**config.mk**
```make
export PLATFORM = ihp-sg13g2
export DESIGN_NAME = aurora_hls_nfc_ctrl
export DESIGN_NICKNAME = d
export VERILOG_FILES = /design/src/rtl/aurora_hls_nfc_pkg.sv /design/src/rtl/aurora_hls_sat_counter.sv /design/src/rtl/aurora_hls_nfc_ctrl.sv
export SDC_FILE = /design/constraint.sdc
export NUM_CORES = 1
export LEC_CHECK = 0
export ABC_AREA = 1
export BUFFER_PORTS_ARGS = -buffer_cell sg13g2_buf_2
export CAP_MARGIN = 40
export CORE_UTILIZATION = 56
export DETAILED_ROUTE_END_ITERATION = 16
export PLACE_DENSITY = 0.81
export SLEW_MARGIN = 25
export SYNTH_ARGS = -nofsm -noshare
export SYNTH_HDL_FRONTEND = slang
export SYNTH_SLANG_ARGS = --single-unit
```
**constraint.sdc**
```tcl
create_clock -name clk -period 4.9 [get_ports clk]
set_clock_uncertainty 0.05 [all_clocks]
set_input_delay 0.49 -clock clk [delete_from_list [all_inputs] [get_ports clk]]
set_output_delay 0.49 -clock clk [all_outputs]
set_load 0.01 [all_outputs]
```
**src/rtl/aurora_hls_nfc_pkg.sv**
```systemverilog
// Shared definitions for the Aurora RX native-flow-control controller.
//   - nfc_state_e : controller FSM state encoding
//   - NFC_XOFF / NFC_XON : fixed NFC words for XOFF/XON operation
//   - sat_inc()   : saturating increment at an arbitrary width (up to 64 bits)
package aurora_hls_nfc_pkg;

  typedef enum logic [2:0] {
    ST_RUN          = 3'd0,
    ST_SEND_PAUSE   = 3'd1,
    ST_PAUSED       = 3'd2,
    ST_SEND_REFRESH = 3'd3,
    ST_SEND_XON     = 3'd4
  } nfc_state_e;

  localparam logic [15:0] NFC_XOFF = 16'hFFFF;
  localparam logic [15:0] NFC_XON  = 16'h0000;

  // Increment value by one unless it already holds the all-ones value of a
  // width-bit counter; callers zero-extend into and truncate out of 64 bits.
  function automatic logic [63:0] sat_inc(input logic [63:0] value,
                                          input int unsigned width);
    logic [63:0] max_value;
    max_value = (width >= 64) ? {64{1'b1}} : ((64'd1 << width) - 64'd1);
    return (value >= max_value) ? value : value + 64'd1;
  endfunction

endpackage

```
**src/rtl/aurora_hls_sat_counter.sv**
```systemverilog
// Saturating statistics counter.
//   clk, rst : clock, asynchronous active-high reset
//   inc      : add one this cycle (holds at all-ones)
//   clr      : synchronous clear, wins over inc
//   count    : registered count value
module aurora_hls_sat_counter
  import aurora_hls_nfc_pkg::*;
#(
  parameter int unsigned COUNT_WIDTH = 32
) (
  input  logic                   clk,
  input  logic                   rst,
  input  logic                   inc,
  input  logic                   clr,
  output logic [COUNT_WIDTH-1:0] count
);

  logic [COUNT_WIDTH-1:0] count_q, count_d;

  always_comb begin
    count_d = count_q;
    if (clr) begin
      count_d = '0;
    end else if (inc) begin
      count_d = COUNT_WIDTH'(sat_inc(64'(count_q), COUNT_WIDTH));
    end
  end

  // NOTE: sequential state uses non-blocking assignments so every flop samples
  // the pre-edge values regardless of block ordering.
  always_ff @(posedge clk or posedge rst) begin
    if (rst) begin
      count_q <= '0;
    end else begin
      count_q <= count_d;
    end
  end

  assign count = count_q;

endmodule

```
**src/rtl/aurora_hls_nfc_ctrl.sv**
```systemverilog
// Native-flow-control controller for the Aurora RX path.
// Watches the RX FIFO thresholds and offers pause (XOFF or timed-pause) and
// XON words on the core's s_axi_nfc stream, with optional periodic pause
// refresh and saturating statistics.
//   clk, rst               : clock, asynchronous active-high reset
//   enable                 : permits new pause requests; low while paused forces XON
//   clear_counters         : synchronous clear of all statistics
//   fifo_rx_prog_full/empty: RX FIFO high/low threshold flags
//   rx_tvalid              : RX beat arriving, counted while paused
//   s_axi_nfc_*            : NFC request stream (tdata big-endian [0:15])
//   *_count, latency_max   : statistics, saturating at all-ones
module aurora_hls_nfc_ctrl
  import aurora_hls_nfc_pkg::*;
#(
  parameter int unsigned COUNT_WIDTH    = 32,
  parameter int unsigned PAUSE_MODE     = 0,
  parameter logic [15:0] PAUSE_VALUE    = 16'h00FF,
  parameter int unsigned REFRESH_CYCLES = 0
) (
  input  logic                   clk,
  input  logic                   rst,
  input  logic                   enable,
  input  logic                   clear_counters,
  input  logic                   fifo_rx_prog_full,
  input  logic                   fifo_rx_prog_empty,
  input  logic                   rx_tvalid,
  input  logic                   s_axi_nfc_tready,
  output logic                   s_axi_nfc_tvalid,
  output logic [0:15]            s_axi_nfc_tdata,
  output logic [COUNT_WIDTH-1:0] full_trigger_count,
  output logic [COUNT_WIDTH-1:0] empty_trigger_count,
  output logic [COUNT_WIDTH-1:0] refresh_count,
  output logic [COUNT_WIDTH-1:0] latency_count,
  output logic [COUNT_WIDTH-1:0] latency_max
);

  localparam logic [15:0] PAUSE_WORD   = (PAUSE_MODE == 1) ? PAUSE_VALUE : NFC_XOFF;
  localparam logic [31:0] REFRESH_LAST = (REFRESH_CYCLES == 0) ? 32'd0
                                                              : 32'(REFRESH_CYCLES - 1);

  nfc_state_e             state_q, state_d;
  logic                   tvalid_q, tvalid_d;
  logic [0:15]            tdata_q, tdata_d;
  logic [31:0]            timer_q, timer_d;
  logic [COUNT_WIDTH-1:0] latency_max_q, latency_max_d;

  logic handshake;
  logic full_inc, empty_inc, refresh_inc, lat_inc, lat_zero;

  assign handshake = tvalid_q && s_axi_nfc_tready;

  // NOTE: every variable assigned below gets a default first, so no path can
  // leave one unassigned and infer a latch.
  always_comb begin
    state_d     = state_q;
    tvalid_d    = tvalid_q;
    tdata_d     = tdata_q;
    timer_d     = timer_q;
    full_inc    = 1'b0;
    empty_inc   = 1'b0;
    refresh_inc = 1'b0;
    lat_inc     = 1'b0;
    lat_zero    = 1'b0;

    unique case (state_q)
      ST_RUN: begin
        if (enable && fifo_rx_prog_full) begin
          state_d  = ST_SEND_PAUSE;
          tvalid_d = 1'b1;
          tdata_d  = PAUSE_WORD;
        end
      end

      // Once offered, the pause word stays up until accepted.
      ST_SEND_PAUSE: begin
        if (handshake) begin
          state_d  = ST_PAUSED;
          tvalid_d = 1'b0;
          full_inc = 1'b1;
          lat_zero = 1'b1;
          timer_d  = '0;
        end
      end

      // XON is checked before refresh so a draining FIFO never gets re-paused.
      ST_PAUSED: begin
        lat_inc = rx_tvalid;
        if (fifo_rx_prog_empty || !enable) begin
          state_d  = ST_SEND_XON;
          tvalid_d = 1'b1;
          tdata_d  = NFC_XON;
        end else if (REFRESH_CYCLES != 0 && timer_q == REFRESH_LAST) begin
          state_d  = ST_SEND_REFRESH;
          tvalid_d = 1'b1;
          tdata_d  = PAUSE_WORD;
        end else begin
          timer_d = timer_q + 32'd1;
        end
      end

      ST_SEND_REFRESH: begin
        lat_inc = rx_tvalid;
        if (handshake) begin
          state_d     = ST_PAUSED;
          tvalid_d    = 1'b0;
          refresh_inc = 1'b1;
          timer_d     = '0;
        end
      end

      ST_SEND_XON: begin
        if (handshake) begin
          state_d   = ST_RUN;
          tvalid_d  = 1'b0;
          empty_inc = 1'b1;
        end
      end

      default: begin
        state_d  = ST_RUN;
        tvalid_d = 1'b0;
      end
    endcase
  end

  always_ff @(posedge clk or posedge rst) begin
    if (rst) begin
      state_q  <= ST_RUN;
      tvalid_q <= 1'b0;
      tdata_q  <= NFC_XON;
      timer_q  <= '0;
    end else begin
      state_q  <= state_d;
      tvalid_q <= tvalid_d;
      tdata_q  <= tdata_d;
      timer_q  <= timer_d;
    end
  end

  assign s_axi_nfc_tvalid = tvalid_q;
  assign s_axi_nfc_tdata  = tdata_q;

  aurora_hls_sat_counter #(.COUNT_WIDTH(COUNT_WIDTH)) u_full_cnt (
    .clk(clk), .rst(rst), .inc(full_inc), .clr(clear_counters),
    .count(full_trigger_count)
  );

  aurora_hls_sat_counter #(.COUNT_WIDTH(COUNT_WIDTH)) u_empty_cnt (
    .clk(clk), .rst(rst), .inc(empty_inc), .clr(clear_counters),
    .count(empty_trigger_count)
  );

  aurora_hls_sat_counter #(.COUNT_WIDTH(COUNT_WIDTH)) u_refresh_cnt (
    .clk(clk), .rst(rst), .inc(refresh_inc), .clr(clear_counters),
    .count(refresh_count)
  );

  // Latency restarts from zero each time an initial pause is accepted.
  aurora_hls_sat_counter #(.COUNT_WIDTH(COUNT_WIDTH)) u_latency_cnt (
    .clk(clk), .rst(rst), .inc(lat_inc), .clr(clear_counters || lat_zero),
    .count(latency_count)
  );

  // Tracks the registered latency_count, so it trails it by one cycle.
  always_comb begin
    latency_max_d = latency_max_q;
    if (clear_counters) begin
      latency_max_d = '0;
    end else if (latency_count > latency_max_q) begin
      latency_max_d = latency_count;
    end
  end

  always_ff @(posedge clk or posedge rst) begin
    if (rst) begin
      latency_max_q <= '0;
    end else begin
      latency_max_q <= latency_max_d;
    end
  end

  assign latency_max = latency_max_q;

endmodule

```
==> summary.txt, run 1 <==
Status
  • Status: finished with violations
  • Violated checks: max-fanout violations

Critical path
  • Worst Path Max Fanout: 8
  • Crit path launch type: flip-flop
  • Family with the most delay on the worst path: simple AND/OR/NAND/NOR gates
  • CP max-delay cell: nand4_1
  • Crit path top cell by count: nor3_2
  • R2R depth: 20
  • Worst reg2reg path startpoint: u_full_cnt.count[1]
  • Reg-to-Reg End: u_full_cnt.count[3]
  • CP Cell Sequence: nand2_2, nor3_2, nand4_1, nor3_2, nand4_1, nor3_2, nand4_1, nor3_2, nand4_1, nor3_2, nand4_1, nor3_2, nand3_1, nand2_2, buf_1, buf_1, buf_1, buf_1, nand2_1, o21ai_1
  • Critical Path RT: 5.09 ns
  • CP Capture Type: flip-flop
  • Reg2reg setup slack: 1.24 ns
  • Crit path buf inv count: 4
  • Max incr delay on CP: 0.26 ns
  • WS Path Type: flip-flop to flip-flop
  • Crit path DAT: 3.85 ns
  • CP Depth: 20

Global routing
  • Vias in the first global route: 8190
  • First-pass GRT wire length: 53.2 mm
  • Grt ovf: 0
  • GRT Total Usage: 10.8%
  • Initial antenna violation count: 0
  • Largest net degree at the start of global routing: 17

Power
  • Switching Share: approximately a fifth
  • Leakage: 675 nW
  • Combinational share of power: 12.5%
  • Sw power: 0.000797 W
  • Clock power frac: 37.0%
  • Seq pwr share: approximately half
  • Int Power: 0.00301 W
  • Cell area power density: about 200 nW/µm²
  • Peak supply drop: about 0.0029 V

Detailed routing
  • 1st-iter DRT viols: around 490
  • Pre-antenna DRT Iters: 5
  • DRC viols: 0
  • Wire per inst: 24.3 µm
  • Routed wire length: about 33 mm
  • Vias/cell: 5.99
  • DR WL Metal3: 14.7 mm
  • Vias: between 8000 and 9000
  • Metal2 wire length: 17.4 mm
  • ANT nets after route: 0
  • WL Metal4: 1.20 mm

Synthesis
  • Share of the synthesized area in the top cell type: approximately half
  • Area contributors post-synth: dfrbpq_1, nand2_1, nor2_1
  • Synthesized netlist cell count: around 1100
  • Syn Area/Cell: roughly 14 µm²
  • Synthesized flop and latch total: approximately 170
  • Dominant cell type by area after synthesis: dfrbpq_1
  • Yosys cell types: 28
  • Synth Cell Area: about 16000 µm²
  • Syn_nets: 1125
  • Cell with the most instances after synthesis: dfrbpq_1
  • Synth top cells by count: dfrbpq_1, nand2_1, nor2_1, inv_1, o21ai_1
  • Primary FF master, synth: dfrbpq_1
  • Number of synthesis warnings: 1
  • Sequential element share of the synthesized area: about half

Floorplan
  • DIE WIDTH: 204 µm
  • # Taps: 0
  • Initial Utilization: between 50% and 60%
  • Die area: about 41000 µm²
  • Rows: 44
  • Boundary Pins: 185
  • Core area: 27900 µm²
  • Die height: 204 µm

STA
  • Setup violators final: 0
  • Min cycle time layout: 3.66 ns
  • Final period utilization: 74.8%
  • Slew @ Worst Pin: 0.302 ns
  • Fmax: 273 MHz
  • Fin. Hold Viols: 0
  • Max-fanout violation count: 1
  • RSZ-0062 raised after global routing: false
  • Slew Limit Fails: 0
  • Max transition margin: roughly 88%
  • Hold_ws: approximately 0.25 ns
  • Setup TNS: 0 ns

Clock tree
  • Reg clk slew, reported paths: 0.03 ns
  • # H-tree levels: 5
  • Number of buffers created by CTS: a little under 50
  • Longest Clk Path Bufs: 3
  • Hold-fix buffers, CTS: 0
  • CTS tree: built
  • Clock sink count: 165
  • Gates resized, CTS repair: 0
  • Worst skew pair latency: 0.37 ns
  • Post-CTS setup-driven buffer insertion count: 0
  • CTS Root Cell: buf_8

Cells and area
  • Final #Nets: between 1000 and 1500
  • Share of layout cells above drive strength 1: 17.7%
  • FILL cells: 1365
  • Area growth, synth to finish: 19.5%
  • # diodes: 0
  • Fin cells: 1372

Placed design
  • HPWL Detailed: 25.8 mm
  • Dpl cells: 1318
  • PortBufs: 184
  • Routability Congestion: between 0.5 and 0.6

Hold path
  • Hold path startpoint: u_latency_cnt.count[30]
  • Hold path depth: 2
  • Worst min-delay path category: flip-flop to flip-flop
  • Hold endpoint: latency_max[30]

Job
  • Max cap viols: 0
## area by class of cell
| cell class | count | area, µm² | share of cell area, % |
|---|---|---|---|
| clock buffers | 49 | 1500 | 7.90 |
| clock inverters | 5 | 27.2 | 0.143 |
| inverters | 155 | 846 | 4.44 |
| multi-input cells | 737 | 6350 | 33.4 |
| flip-flops and latches | 165 | 8080 | 42.4 |
| repair buffers | 261 | 2230 | 11.7 |
## routing by layer
| metal | up-vias | track usage, % | share of wire, % |
|---|---|---|---|
| Metal4 | 3 | 0.0751 | 3.6 |
| Metal2 | 3729 | 27.6 | 52 |
| Metal5 | - | 0 | 0.039 |
| Metal1 | 4269 | - | - |
| Metal3 | 222 | 16.6 | 44 |
## how the worst max path moves through the flow
stage	from	endpoint	slack (ns)
floorplan	rst	latency_max[0]	1.35
global placement	u_full_cnt.count[0]	u_full_cnt.count[3]	1.46
detailed placement	u_full_cnt.count[1]	u_full_cnt.count[1]	1.29
CTS	u_full_cnt.count[1]	u_full_cnt.count[3]	1.26
global route	u_full_cnt.count[0]	u_full_cnt.count[3]	0.76
finish	u_full_cnt.count[1]	u_full_cnt.count[3]	1.24
## cell usage in the layout, fill, tap and decap left out, types with 4 or more instances in the layout
cell        n
nand4_1    17
buf_2     184
inv_1     159
buf_8      33
nor2_1    158
buf_1      77
buf_16     16
nand3b_1    5
a221oi_1   10
and2_1      9
or2_1       4
nand3_1    53
nor3_2      6
nand2_1   160
and3_1      5
a22oi_1    18
nand2b_1   18
nor3_1     76
nor2b_1    29
nor4_1      8
o21ai_1   100
dfrbpq_1  165
a21oi_1    53
## worst min-delay path: stages (launching register included)
cell and delay, ns:
dfrbpq_1 0.18, nand2_1 0.04, o21ai_1 0.04
## flip-flops by register name, summed over array words and instances, names as in the netlist
| name | cells |
|---|---|
| latency_max | 32 |
| s_axi_nfc_tdata | 1 |
| s_axi_nfc_tvalid | 1 |
| state_q | 3 |
| u_empty_cnt.count | 32 |
| u_full_cnt.count | 32 |
| u_latency_cnt.count | 32 |
| u_refresh_cnt.count | 32 |
## power by group through the flow
stage                     clock, W  combinational (W)  sequential, W
after global routing       0.00148           0.000528        0.00193
final                      0.00141           0.000475        0.00192
after global placement           0           0.000460        0.00193
after floorplan                  0           0.000346        0.00195
after CTS                  0.00142           0.000476        0.00192
after detailed placement         0           0.000473        0.00194
## kinds of logic (layout without fill, tap and decap cells)
family	after synthesis	count (layout)	share of synthesized area [%]
compound gates	181	181	10.9
xor+xnor	5	5	0.456
buf+inv	215	470	9.37
flops	165	165	50.7
simple gates	551	551	28.6
## metrics by stage
stage,total power [W],instance area (µm²),setup slack (ns),util (%)
after floorplan,0.00230,15900,1.35,-
after detailed placement,0.00241,17500,1.29,62.7
after global routing,0.00394,19000,0.764,68.1
after CTS,0.00382,19000,1.26,68.1
after global placement,0.00239,17500,1.46,62.7
final,0.00381,19000,1.24,68.1
No activity file was read; power rests on OpenSTA's default activity.
==> run 2: changes to the inputs <==
--- a/config.mk
+++ b/config.mk
@@ -5,12 +5,12 @@
 export SDC_FILE = /design/constraint.sdc
 export NUM_CORES = 1
 export LEC_CHECK = 0
-export ABC_AREA = 1
+export ABC_AREA = 0
 export BUFFER_PORTS_ARGS = -buffer_cell sg13g2_buf_2
 export CAP_MARGIN = 40
-export CORE_UTILIZATION = 56
+export CORE_UTILIZATION = 51
 export DETAILED_ROUTE_END_ITERATION = 16
-export PLACE_DENSITY = 0.81
+export PLACE_DENSITY = 0.77
 export SLEW_MARGIN = 25
 export SYNTH_ARGS = -nofsm -noshare
 export SYNTH_HDL_FRONTEND = slang
==> constraint.sdc (replaced) <==
create_clock -name clk -period 3.2 [get_ports clk]
set_clock_uncertainty 0.05 [all_clocks]
set_input_delay 0.32 -clock clk [delete_from_list [all_inputs] [get_ports clk]]
set_output_delay 0.32 -clock clk [all_outputs]
set_load 0.01 [all_outputs]
==> summary.txt, run 2 <==
Critical path
  • Critical Path Sink: latency_max[2]
  • Reg2reg setup slack: 0.85 ns
  • Critical Path RT: 3.40 ns
  • Worst Path Max Fanout: 8
  • Worst reg2reg path startpoint: u_latency_cnt.count[26]
  • Crit path launch type: flip-flop
  • WS Path Type: flip-flop to flip-flop
  • Reg-to-Reg End: latency_max[2]
  • CP Capture Type: flip-flop
  • R2R depth: 10
  • Launch point of the critical path: u_latency_cnt.count[26]
  • Crit path DAT: 2.55 ns

Detailed routing
  • WL Metal4: 873 µm
  • Wire per inst: between 20 and 30 µm
  • DR WL Metal3: 14.1 mm
  • ANT nets after route: 0
  • Pre-antenna DRT Iters: 4
  • Routed wire length: 32.4 mm
  • Metal2 wire length: 17.4 mm
  • Vias: between 7000 and 8000
  • DRC viols: 0
  • Vias/cell: 5.92
  • 1st-iter DRT viols: about 400

Synthesis
  • Number of synthesis warnings: 1
  • Yosys cell types: 34
  • Primary FF master, synth: dfrbpq_1
  • Synthesized flop and latch total: 165
  • Cell with the most instances after synthesis: dfrbpq_1
  • Dominant cell type by area after synthesis: dfrbpq_1
  • Syn_nets: between 1000 and 1500
  • Synthesized netlist cell count: 999
  • Sequential element share of the synthesized area: 49.0%
  • Synth Cell Area: 16500 µm²
  • Syn Area/Cell: 16.5 µm²
  • Area contributors post-synth: dfrbpq_1, nor2_1, xor2_1
  • Synth top cells by count: dfrbpq_1, nor2_1, nor2b_1, xor2_1, xnor2_1
  • Share of the synthesized area in the top cell type: 49.0%

Clock tree
  • Number of buffers created by CTS: 49
  • Hold-fix buffers, CTS: 0
  • Reg clk slew, reported paths: approximately 0.03 ns
  • CTS Root Cell: buf_8
  • Gates resized, CTS repair: 0
  • Worst skew pair latency: between 0.3 and 0.4 ns
  • Post-CTS setup-driven buffer insertion count: 0
  • # H-tree levels: 5
  • CTS tree: built
  • Clock sink count: 165
  • Longest Clk Path Bufs: 3

Hold path
  • Worst min-delay path category: input port to async pin

Cells and area
  • Area growth, synth to finish: 18.1%
  • # diodes: 0
  • FILL cells: 1638
  • Most frequent cells in the layout: buf_2, dfrbpq_1, nor2_1, nor2b_1
  • Final instance area: 19500 µm²
  • Fin cells: 1230
  • Register area: 8080 µm²
  • Multi-input gate area: 7490 µm²
  • Final #Nets: 1235
  • Share of layout cells above drive strength 1: between 20% and 30%
  • Final Util: about three fifths
  • Leading cell type in the layout, fill and taps excluded: buf_2

Floorplan
  • Initial Utilization: between 50% and 60%
  • Die area: 46200 µm²
  • Boundary Pins: 185
  • Core area: 31900 µm²
  • # Taps: 0
  • Rows: 47
  • DIE WIDTH: 215 µm
  • Die height: 215 µm

Global routing
  • First-pass GRT wire length: ~50 mm
  • Largest net degree at the start of global routing: 17
  • Vias in the first global route: ~7400
  • GRT Total Usage: a little under a tenth
  • Grt ovf: 0
  • Initial antenna violation count: 0

Status
  • Violated checks: max-fanout violations
  • Status: finished with violations

Power
  • Leakage: 896 nW
  • Cell area power density: 279 nW/µm²
  • Peak supply drop: between 0.003 and 0.004 V

Placed design
  • HPWL Detailed: approximately 25 mm
  • PortBufs: 184
  • Dpl cells: approximately 1200
  • Placed cell area: 18000 µm²
  • Routability Congestion: approximately 0.54

STA
  • Setup violators final: 0
  • Min cycle time layout: 2.35 ns
  • Max-fanout violation count: 1
  • Slew @ Worst Pin: 0.417 ns
  • RSZ-0062 raised after global routing: false
  • Setup TNS: 0 ns
  • Fin. Hold Viols: 0
  • Max transition margin: 83.4%
  • Slew Limit Fails: 0
  • Fmax: 425 MHz
  • Final period utilization: around three quarters

Job
  • Max cap viols: 0
[run 2: changes by cell type in the layout (fill, tap and decap cells not counted), sizes merged, moves of 18 or more]
| cell | previous run | this run |
|---|---|---|
| nor3 | 82 | 21 |
| nand2 | 163 | 56 |
| xnor2 | 3 | 57 |
| and2 | 9 | 27 |
| inv | 160 | 39 |
| a21oi | 53 | 23 |
| nand4 | 17 | 35 |
| xor2 | 2 | 70 |
| o21ai | 100 | 18 |
| nor2b | 29 | 74 |
| mux2 | 0 | 32 |
[run 2: worst max-delay path, stage by stage, from the launching register on]
cell and delay, ns:
dfrbpq_1 0.25, xnor2_1 0.12, nand4_1 0.13, nor4_1 0.26, nand3_1 0.17, a21oi_1 0.11
a221oi_1 0.10, o21ai_1 0.32, buf_1 0.26, buf_1 0.24, mux2_1 0.20
[run 2: cells by family after synthesis]
kind of cell	synth area share (%)
muxes	3.52
xor gates and xnor gates	11.2
and+or+nand+nor	27.0
buffers and inverters	5.59
DFF	49.0
AOI/OAI and AO/OA	3.74
[run 2: metrics by stage]
step | total power [W] | hold WS (ns) | worst slack, ns
after floorplan | 0.00320 | 0.222 | 1.19
after global placement | 0.00329 | 0.249 | 0.903
after detailed placement | 0.00330 | 0.253 | 0.821
after CTS | 0.00545 | 0.150 | 0.804
after global routing | 0.00559 | 0.142 | 0.567
final | 0.00543 | 0.174 | 0.847
[run 2: worst min-delay path by stage]
| stage | start | endpoint | slack, ns | depth (start not counted) |
|---|---|---|---|---|
| floorplan | state_q[0] | state_q[2] | 0.22 | 1 |
| global placement | u_empty_cnt.count[31] | u_empty_cnt.count[31] | 0.25 | 2 |
| detailed placement | state_q[0] | state_q[2] | 0.25 | 1 |
| CTS | clear_counters | u_full_cnt.count[9] | 0.15 | 4 |
| global route | rst | u_refresh_cnt.count[2] | 0.14 | 2 |
| finish | rst | u_refresh_cnt.count[4] | 0.17 | 2 |
[run 2: cell type report]
| cell class | count | area share, % |
|---|---|---|
| clock inverters | 5 | 0.140 |
| inverters | 34 | 0.959 |
| clock buffers | 49 | 7.72 |
| repair buffers | 256 | 11.3 |
| multi-input cells | 721 | 38.4 |
| flip-flops and latches | 165 | 41.5 |
[run 2: routing by layer]
metal	global-route usage, %	share of wire, %	vias up
Metal5	0	0	-
Metal4	0.468	2.7	0
Metal3	14.4	44	115
Metal2	22.9	54	3305
Metal1	-	-	3864
[run 2: report_power, final]
| group | switching [W] | internal (W) | total, W |
|---|---|---|---|
| clock network | 0.000671 | 0.00149 | 0.00216 |
| registers | 0.0000337 | 0.00285 | 0.00288 |
| logic | 0.000239 | 0.000158 | 0.000397 |
==> run 3: changes to the inputs <==
==> constraint.sdc (replaced) <==
create_clock -name clk -period 2.13 [get_ports clk]
set_clock_uncertainty 0.05 [all_clocks]
set_input_delay 0.213 -clock clk [delete_from_list [all_inputs] [get_ports clk]]
set_output_delay 0.213 -clock clk [all_outputs]
set_load 0.01 [all_outputs]
==> summary.txt, run 3 (synthesis results as in run 2) <==
Clock tree
  • Number of buffers created by CTS: 49
  • Reg clk slew, reported paths: 0.03 ns
  • Worst skew pair latency: 0.38 ns
  • Post-CTS setup-driven buffer insertion count: 0
  • CTS tree: built
  • CTS Root Cell: buf_8
  • Clock sink count: roughly 170
  • Longest Clk Path Bufs: 3
  • # H-tree levels: 5

Status
  • Violated checks: max-fanout violations
  • Status: finished with violations

Hold path
  • Hold path depth: 4
  • Worst min-delay path category: input port to flip-flop

Cells and area
  • Share of layout cells above drive strength 1: 20.7%
  • Most frequent cells in the layout: buf_2, dfrbpq_1, nor2_1, nor2b_1, buf_1
  • Final #Nets: about 1200
  • Final instance area: 19600 µm²
  • # diodes: 0
  • Area growth, synth to finish: 19.0%
  • FILL cells: 1661
  • Leading cell type in the layout, fill and taps excluded: buf_2

Detailed routing
  • Routed wire length: 32.7 mm
  • Vias: 7361
  • Vias/cell: about 5.9
  • 1st-iter DRT viols: 346
  • Wire per inst: ~26 µm
  • DRC viols: 0
  • Pre-antenna DRT Iters: 4
  • ANT nets after route: 0

Critical path
  • Crit path DAT: 2.14 ns
  • CP Cell Sequence: nand2b_1, nand4_1, nor4_1, nand3_1, a21oi_1, a221oi_1, o21ai_1, buf_8, buf_2, mux2_1
  • CP max-delay cell: dfrbpq_1
  • Critical Path RT: about 2.3 ns
  • CP Capture Type: flip-flop
  • R2R depth: 10
  • CP Depth: 10
  • Max incr delay on CP: 0.24 ns
  • Worst Path Max Fanout: 8
  • WS Path Type: flip-flop to flip-flop
  • Family with the most delay on the worst path: simple AND/OR/NAND/NOR gates
  • Crit path launch type: flip-flop
  • Crit path buf inv count: 2

STA
  • RSZ-0062 raised after global routing: false
  • Hold_ws: ~0.065 ns
  • Fin. Hold Viols: 0
  • Fmax: just over 500 MHz
  • Max transition margin: between 80 and 90%
  • Slew Limit Fails: 0
  • Max-fanout violation count: 1
  • Final period utilization: 91.2%
  • Min cycle time layout: 1.94 ns
  • Setup TNS: 0 ns
  • Setup violators final: 0
  • Slew @ Worst Pin: 0.335 ns

Global routing
  • GRT Total Usage: 9.28%
  • Initial antenna violation count: 0
  • Grt ovf: 0
  • First-pass GRT wire length: 50.4 mm
  • Vias in the first global route: approximately 7400
  • Largest net degree at the start of global routing: 17

Placed design
  • Placed cell area: between 15000 and 20000 µm²
  • PortBufs: 184
  • Routability Congestion: 0.520
  • HPWL Detailed: about 25 mm

Power
  • Pwr Total: approximately 0.0082 W
  • Leakage: about 880 nW
  • Cell area power density: between 400 and 500 nW/µm²
  • Peak supply drop: ~0.0057 V

Floorplan
  • Initial Utilization: 51.7%
  • Die height: 215 µm
  • Boundary Pins: 185
  • Core area: 31900 µm²
  • # Taps: 0
  • Rows: between 40 and 50
  • Die area: 46200 µm²
  • DIE WIDTH: 215 µm

Job
  • Max cap viols: 0
[run 3: cell types whose count changed in the layout (fill, tap and decap cells not counted)]
cell           delta
buf_2             +6
buf_1             +4
buf_4             +1
buf_8             +1
dlygate4sd3_1     +1
nor4_1            -1
nor4_2            +1
[run 3: stage by stage]
stage	util [%]	worst slack (ns)	instances
2_1_floorplan	-	0.230	999
3_3_place_gp	56.7	0.233	1188
3_5_place_dp	56.7	0.155	1188
4_1_cts	61.5	0.124	1243
5_1_grt	61.6	0.0386	1243
6_report	61.6	0.188	1243
[run 3: path summary, 6_finish.rpt]
path                            slack (ns)                    start                 endpoint
worst min-delay path                  0.06         s_axi_nfc_tready         s_axi_nfc_tvalid
worst min register to register        0.25               state_q[0]               state_q[2]
max in group asynchronous             1.26                      rst           latency_max[1]
worst max register to register        0.19  u_latency_cnt.count[23]           latency_max[2]
min in group asynchronous             0.19                      rst  u_latency_cnt.count[26]
worst max-delay path                  0.19  u_latency_cnt.count[23]           latency_max[2]
[run 3: repair_timing]
| action | CTS | global route |
|---|---|---|
| gates resized for setup | 0 | 1 |
| hold buffers | 1 | 0 |
| endpoints found under the hold margin | 1 | 0 |
| endpoints found under the setup margin | 0 | 5 |
[run 3: final cells by class]
class,instances,area [µm²],area share (%)
clock buffers,49,1500,7.66
flip-flops and latches,165,8080,41.2
multi-input cells,721,7500,38.2
repair buffers,269,2330,11.9
inverters,34,187,0.952
clock inverters,5,27.2,0.139
[run 3: report_power, final]
group | internal, W | switching (W) | total, W
Sequential | 0.00428 | 0.0000460 | 0.00432
Clock | 0.00223 | 0.00101 | 0.00324
Combinational | 0.000256 | 0.000360 | 0.000616
[run 3: tightest hold or removal path, stage by stage]
cell and delay, ns:
buf_2 0.07, o21ai_1 0.07, a22oi_1 0.07, inv_1 0.03
[run 3: layer usage]
layer | wire length, µm | track usage [%] | vias up | part of all wire (%)
Metal3 | 14100 | 14.3 | 142 | 43
Metal1 | - | - | 3897 | -
Metal5 | 0 | 0 | - | 0
Metal2 | 18000 | 23.8 | 3322 | 55
Metal4 | 625 | 0 | 0 | 1.9
